File: src/rtl/dct_mul_sched.sv
// dct_mul_sched: round-robin issue scheduler for the shared fixed-latency
// multiplier pipeline in the DCT datapath.
//
// Ports:
//   clk, rst            clock, synchronous active-high reset
//   req[N_REQ]          per-requester request level (operand valid while high)
//   req_data            packed operands, requester i at [i*DATA_W +: DATA_W]
//   hold                blocks new grants; in-flight work still drains
//   gnt[N_REQ]          one-hot combinational grant (operand consumed on edge)
//   pipe_enable         pipeline enable, OR of gnt
//   pipe_in_data        granted operand, 0 when nothing is granted
//   pipe_out_data       pipeline output, LATENCY edges after issue
//   rsp_valid/id/data   tagged result; id and data are 0 when not valid
//   inflight            issued operations not yet returned
//   idle                nothing in flight and no grant this cycle
module dct_mul_sched #(
  parameter int N_REQ   = 4,
  parameter int LATENCY = 7,
  parameter int DATA_W  = 32,
  parameter int ID_W    = 2
) (
  input  logic                          clk,
  input  logic                          rst,
  input  logic [N_REQ-1:0]              req,
  input  logic [N_REQ*DATA_W-1:0]       req_data,
  input  logic                          hold,
  output logic [N_REQ-1:0]              gnt,
  output logic                          pipe_enable,
  output logic [DATA_W-1:0]             pipe_in_data,
  input  logic [DATA_W-1:0]             pipe_out_data,
  output logic                          rsp_valid,
  output logic [ID_W-1:0]               rsp_id,
  output logic [DATA_W-1:0]             rsp_data,
  output logic [$clog2(LATENCY+1)-1:0]  inflight,
  output logic                          idle
);
  localparam int CNT_W = $clog2(LATENCY+1);

  logic [ID_W-1:0]                ptr;
  logic                           found;
  logic [ID_W-1:0]                gnt_id;
  logic [LATENCY-1:0]             vld_pipe;
  logic [LATENCY-1:0][ID_W-1:0]   id_pipe;

  // Search starts at ptr and wraps; first requester found wins.
  always_comb begin
    logic [ID_W-1:0] idx;
    found  = 1'b0;
    gnt_id = '0;
    idx    = '0;
    for (int k = 0; k < N_REQ; k++) begin
      idx = ID_W'((int'(ptr) + k) % N_REQ);
      if (!found && req[idx]) begin
        found  = 1'b1;
        gnt_id = idx;
      end
    end
    // Suppress after the search so hold/rst act in the same cycle.
    if (hold || rst) found = 1'b0;
  end

  always_comb begin
    gnt = '0;
    if (found) gnt[gnt_id] = 1'b1;
  end

  assign pipe_enable  = found;
  assign pipe_in_data = found ? req_data[gnt_id*DATA_W +: DATA_W] : '0;

  always_ff @(posedge clk) begin
    if (rst) begin
      ptr <= '0;
    end else if (found) begin
      ptr <= (gnt_id == ID_W'(N_REQ-1)) ? '0 : gnt_id + 1'b1;
    end
  end

  // Shadow of the pipeline: owner tags travel alongside the operands. IDs are
  // zeroed on empty slots so rsp_id comes straight from a flop.
  always_ff @(posedge clk) begin
    if (rst) begin
      vld_pipe <= '0;
      id_pipe  <= '0;
    end else begin
      vld_pipe <= {vld_pipe[LATENCY-2:0], pipe_enable};
      id_pipe  <= {id_pipe[LATENCY-2:0], (pipe_enable ? gnt_id : ID_W'(0))};
    end
  end

  assign rsp_valid = vld_pipe[LATENCY-1];
  assign rsp_id    = id_pipe[LATENCY-1];
  // Mask whatever the unreset pipeline emits in empty slots.
  assign rsp_data  = rsp_valid ? pipe_out_data : '0;

  // Issue and retire in the same cycle cancel out. The shadow holds at most
  // LATENCY entries, so the guards never bind in normal use.
  always_ff @(posedge clk) begin
    if (rst) begin
      inflight <= '0;
    end else if (pipe_enable && !rsp_valid && inflight != CNT_W'(LATENCY)) begin
      inflight <= inflight + 1'b1;
    end else if (!pipe_enable && rsp_valid && inflight != '0) begin
      inflight <= inflight - 1'b1;
    end
  end

  assign idle = (inflight == '0) && !pipe_enable;

endmodule

File: config.mk
export PLATFORM = ihp-sg13g2
export DESIGN_NAME = dct_mul_sched
export DESIGN_NICKNAME = d
export VERILOG_FILES = /design/src/rtl/dct_mul_sched.sv
export SDC_FILE = /design/constraint.sdc
export NUM_CORES = 1
export LEC_CHECK = 0
export BUFFER_PORTS_ARGS = -buffer_cell sg13g2_buf_2
export CORE_MARGIN = 22
export CORE_UTILIZATION = 25
export CTS_CLUSTER_SIZE = 6
export DETAILED_ROUTE_END_ITERATION = 8
export PLACE_DENSITY = 0.6
export SLEW_MARGIN = 20
export SYNTH_ARGS = -nofsm -noshare
export SYNTH_HDL_FRONTEND = slang
export SYNTH_SLANG_ARGS = --single-unit
File: constraint.sdc
create_clock -name clk -period 1.65 [get_ports clk]
set_input_delay 0.4125 -clock clk [delete_from_list [all_inputs] [get_ports clk]]
set_output_delay 0.4125 -clock clk [all_outputs]
set_load 0.02 [all_outputs]
-- Word-level counts from Yosys, hierarchy flattened
Cells that the tools add are included.
- RAM bits: 0
- bits of input ports: 167
- flip-flop bits (word level): 26
- memories kept: 0
- bits in latches: 0
- ROM bits: 0
- shift operators: 1
- add/subtract/negate cells: 6
- divide/modulo/power cells: 0
- order comparisons: 6
- mux-type cells: 25
- equality and inequality tests: 2
- bitwise logic cells: 1
- multipliers: 0
- reductions and logical operators: 19
- operators by type and width (kind ; count):
    variable part select 128 x 8 -> 32 bit ; 1
    two-way mux 32 bit ; 2
    < comparator 2 x 3 -> 1 bit (second input constant) ; 5
    two-way mux 1 bit ; 10
    two-way mux 2 bit ; 5
    logical AND 1 bit ; 9
    binary-select mux 1 bit (select 2 bit) ; 4
    two-way mux 3 bit ; 2
    zero test 1 bit ; 5
    adder 2 x 1 -> 2 bit (second input constant) ; 2
    adder 2 bit (second input constant) ; 2
    two-way mux 4 bit ; 1
    adder 3 x 1 -> 3 bit (second input constant) ; 1
    zero test 3 bit ; 1
    != test 3 bit (second input constant) ; 1
    nonzero test 3 bit ; 1
    subtractor 3 x 1 -> 3 bit (second input constant) ; 1
    demux 1 bit (select 2 bit) ; 1
    == test 2 bit (second input constant) ; 1
    greater-or-equal comparator 2 x 1 -> 1 bit (second input constant) ; 1
    nonzero test 2 bit ; 1
    OR reduction 2 bit ; 1
    logical OR 1 bit ; 1
    inverter 1 bit ; 1

-- Logic depth before layout (Yosys ltp)
- depth after elaboration: 18
- gate-level depth with buffers: 8
- gate-level depth less buffers: 6

-- Worst setup path before layout
OpenSTA, ideal clock, no wires.
- path kind: input-to-output
- start: input req[0]
- end: output idle
- stages: 6
- data arrival time: 1.241 ns
- data required time: 1.237 ns
- slack: -0.004 ns
- cell sequence: or4_1 > nand2_2 > inv_4 > buf_16 > buf_8 > nor4_1
- cells in the longest elaborated chain, start to end: 15
- elaborated cells on any way between the ends: 21
- classes of those cells: mux (13); reduce/logical (8)
- ends and longest elaborated chain (what ; RTL line ; source):
    from (decl) ; 24 ; input logic [N_REQ-1:0] req,
    binary-select mux 1 bit (select 2 bit) ; 53 ; if (!found && req[idx]) begin
    two-way mux 1 bit (not written as such) ; 53 ;
    two-way mux 1 bit ; 53 ;
    zero test 1 bit ; 53 ;
    logical AND 1 bit ; 53 ;
    two-way mux 1 bit ; 53 ;
    zero test 1 bit ; 53 ;
    logical AND 1 bit ; 53 ;
    two-way mux 1 bit ; 53 ;
    zero test 1 bit ; 53 ;
    logical AND 1 bit ; 53 ;
    two-way mux 1 bit (*) ; 53 ;
    two-way mux 1 bit (*) ; 59 ; if (hold || rst) found = 1'b0;
    via pipe_enable ; 28 ; output logic pipe_enable,
    zero test 1 bit (*) ; 107 ; assign idle = (inflight == '0) && !pipe_enable;
    logical AND 1 bit (*) ; 107 ;
    to (decl) ; 35 ; output logic idle
Mark *: on every way through the listed nets, which the timed path passes. The rest lies on a longest branch. The select of a mux whose other input is x is not followed.

-- Worst setup path after layout
- start: input req[2]
- end: output pipe_in_data[11]
- cells in the longest elaborated chain, start to end: 14
- elaborated cells on any way between the ends: 25
- classes of those cells: shift (1); mux (18); reduce/logical (6)
- ends and longest elaborated chain (what ; RTL line ; source):
    binary-select mux 1 bit (select 2 bit) ; 53 ;
    two-way mux 1 bit (not written as such) ; 53 ;
    two-way mux 1 bit ; 53 ;
    zero test 1 bit ; 53 ;
    logical AND 1 bit ; 53 ;
    two-way mux 1 bit ; 53 ;
    zero test 1 bit ; 53 ;
    logical AND 1 bit ; 53 ;
    two-way mux 1 bit ; 53 ;
    zero test 1 bit ; 53 ;
    logical AND 1 bit ; 53 ;
    two-way mux 2 bit / two-way mux 1 bit (equally long branches) ; 53 ;
    variable part select 128 x 8 -> 32 bit / two-way mux 1 bit (equally long branches) ; 68, 59 ;
    two-way mux 32 bit (*) ; 68 ; assign pipe_in_data = found ? req_data[gnt_id*DATA_W +: DATA_W] : '0;
    to (decl) ; 29 ; output logic [DATA_W-1:0] pipe_in_data,
Mark *: on every way between the ends. The rest lies on a longest branch, timed or not. The select of a mux whose other input is x is not followed.

==> flow_metrics.env <==
export IMPL_min_delay_start="id_pipe[0]"
export IMPL_clk_latency_ns=0.14
export IMPL_slowest_delay_ns=0.22
export IMPL_seq_area_frac_synth_pct=23.5
export IMPL_die_h_um=191
export IMPL_io_buffers=242
export IMPL_leakage_nw=869
export IMPL_cts_tree="built"
export IMPL_ys_types=29
export IMPL_yosys_warnings=1
export IMPL_design_area_mm2=0.00824
export IMPL_cp_data_arrival_time_ns=1.41
export IMPL_pwr_share_comb_pct=39.8
export IMPL_wire_per_inst_um=28.3
export IMPL_hpwl_mm=15.8
export IMPL_drive_above_1_share_pct=46.4
export IMPL_p_switching_mw=0.446
export IMPL_wirelength_mm=17.8
export IMPL_final_nets=796
export IMPL_synthTopCellsByArea="and2_1, dfrbpq_1, mux4_1"
export IMPL_ys_ff_latch=26
export IMPL_drv_slew=0
export IMPL_rsz0062_at_grt="yes"
export IMPL_gr_total_overflow=0
export IMPL_root_buffer="buf_8"
export IMPL_ant_nets=0
export IMPL_ir_drop_uv=4790
export IMPL_final_common_cell="buf_2"
export IMPL_clk_path_buf_depth=2
export IMPL_first_pass_iters=4
export IMPL_most_common_layout_cells="buf_2, and2_1, mux4_1, buf_1"
export IMPL_cp_max_fo=8
export IMPL_clkTransAtPathRegs_ns=0.03
export IMPL_period_needed_ns=1.82
export IMPL_drv_cap=0
export IMPL_viasPerCell=4.85
export IMPL_violations="negative setup slack"
export IMPL_htree_levels=2
export IMPL_grt_max_degree=9
export IMPL_core_region_area_mm2=0.0211
export IMPL_critPathKind="in -> out"
export IMPL_rows=38
export IMPL_outcome="finished with violations"
export IMPL_nWellTaps=0
export IMPL_seqPwrFrac_pct=42.2
export IMPL_start_util_pct=25.6
export IMPL_start_kind="primary input"
export IMPL_place_congestion=0.655
export IMPL_hold_viol_final=0
export IMPL_p_per_area_mw_per_mm2=252
export IMPL_timing_final_crit_share_pct=110
export IMPL_drc=0
export IMPL_diodes=0
export IMPL_fanout_violations=0
export IMPL_n_fill_cell=1345
export IMPL_grtUsageTotal_pct=6.18
export IMPL_holdWs_ns=0.257
export IMPL_grt_pass1_wl_mm=25.0
export IMPL_fin_skew_ns=0.00193
export IMPL_avgSynthCellArea_um2=16.8
export IMPL_cts_made_buffers=5
export IMPL_dieArea_mm2=0.0365
export IMPL_worst_slack_ns=-0.172
export IMPL_rr_startpoint="ptr[1]"
export IMPL_crit_path_end_kind="primary output"
export IMPL_tightest_slew_ns=0.224
export IMPL_area_growth_pct=52.3
export IMPL_cp_required_ns=1.24
export IMPL_crit_path_cell_trace="buf_16 > mux2_1 > a221oi_1 > buf_8 > buf_16 > mux4_1 > buf_2"
export IMPL_yosysTopAreaCell="and2_1"
export IMPL_hold_path_class="reg -> reg"
export IMPL_slowest_stage="mux4_1"
export IMPL_dieWidth_um=191
export IMPL_cp_common_cell="buf_16"
export IMPL_num_vias=3049
export IMPL_p_sw_share_pct=21.4
export IMPL_placed_area_mm2=0.00782
export IMPL_startpoint="req[2]"
export IMPL_syn_area_mm2=0.00541
export IMPL_internal_power_mw=1.63
export IMPL_max_slew_margin_rel_pct=91.1
export IMPL_syn_inst=322
export IMPL_synth_top_cell_area_share_pct=27.2
export IMPL_drt_iter0_drc=130
export IMPL_cts_sinks=26
export IMPL_finalSetupViolCount=36
export IMPL_grt_pass1_vias=3225
export IMPL_antenna_found_initial=0
export IMPL_fmax_mhz=549
export IMPL_p_clk_share_pct=18.1
export IMPL_top_level_ports=243
## per-layer routing
metal / track usage, % / up-vias / share of wire (%) / wire (µm)
Metal5: 0 / - / 0 / 0
Metal2: 14.0 / 1294 / 49 / 8700
Metal1: - / 1711 / - / -
Metal3: 11.0 / 44 / 50 / 8860
Metal4: 0 / 0 / 1.3 / 233
## Yosys cell counts
| master | n |
|---|---|
| o21ai_1 | 1 |
| and4_1 | 1 |
| or4_1 | 1 |
| tiehi | 1 |
| nand2_1 | 1 |
| buf_1 | 11 |
| mux2_1 | 2 |
| and3_1 | 2 |
| buf_4 | 2 |
| nor2_1 | 6 |
| nand2b_1 | 1 |
| nand4_1 | 1 |
| a221oi_1 | 3 |
| or2_1 | 2 |
| mux4_1 | 32 |
| a21oi_1 | 5 |
| buf_8 | 8 |
| inv_1 | 7 |
| nor4_2 | 2 |
| and2_1 | 162 |
| buf_2 | 4 |
| nor2_2 | 1 |
| nor3_1 | 3 |
| dfrbpq_1 | 26 |
| buf_16 | 10 |
| inv_4 | 1 |
| nand2_2 | 1 |
| nor2b_1 | 21 |
| nor4_1 | 4 |
## critical path: cells and delay by family
family	cells	cell delay [ns]
AOI/OAI and AO/OA	1	0.21
buffers and inverters	4	0.44
muxes	2	0.34
## worst paths after layout
check                     end  slack (ns)  cells after the start
max          pipe_in_data[11]       -0.17                      7
min                id_pipe[2]        0.26                      1
max reg2reg            ptr[1]        0.39                      8
min reg2reg        id_pipe[2]        0.26                      1
## power by group through the flow
stage	Clock (mW)	Combinational [mW]	Sequential, mW
after floorplan	0	0.521	0.884
final	0.376	0.827	0.877
after global placement	0	0.761	0.884
after detailed placement	0	0.778	0.885
after global routing	0.413	0.874	0.877
after CTS	0.391	0.818	0.876
## stage by stage
stage               instances  power, mW  utilization (%)  setup slack [ns]  TNS [ns]
floorplan                 347       1.41                -          0.000832         0
global placement          620       1.65             37.1            -0.216     -6.49
detailed placement        620       1.66             37.1            -0.250     -7.29
CTS                       630       2.09             38.7            -0.202     -6.15
global route              629       2.16             39.1            -0.233     -7.43
finish                    629       2.08             39.1            -0.172     -5.44
## logic make-up (layout without fill, tap and decap cells)
group / after synthesis / count (layout) / share of synthesized area (%)
flops: 26 / 26 / 23.5
buf+inv: 43 / 325 / 15.5
simple gates: 209 / 209 / 35.8
compound gates: 9 / 9 / 1.81
other cells: 1 / 26 / 0.134
mux: 34 / 34 / 23.2
## cell type report
type	count	area, µm²	area share [%]
Tie cell	26	189	2.29
Clock inverter	2	10.9	0.132
Multi-Input combinational cell	252	3310	40.2
Sequential cell	26	1270	15.5
Timing Repair Buffer	310	3290	39.9
Clock buffer	5	118	1.43
Inverter	8	49.0	0.594
## registers in the layout, summed over array words and instances, names as in the netlist
signal and cells:
id_pipe 12, vld_pipe 7, inflight 3, ptr 2, rsp_id 2
## what timing repair did
action,CTS,global route
setup buffers,4,0
endpoints found under the setup margin,37,38
cloned,0,0
pin swaps,3,1
resized for setup,17,13
hold buffers,0,0
Note: power is estimated with default switching activity, not from simulation.
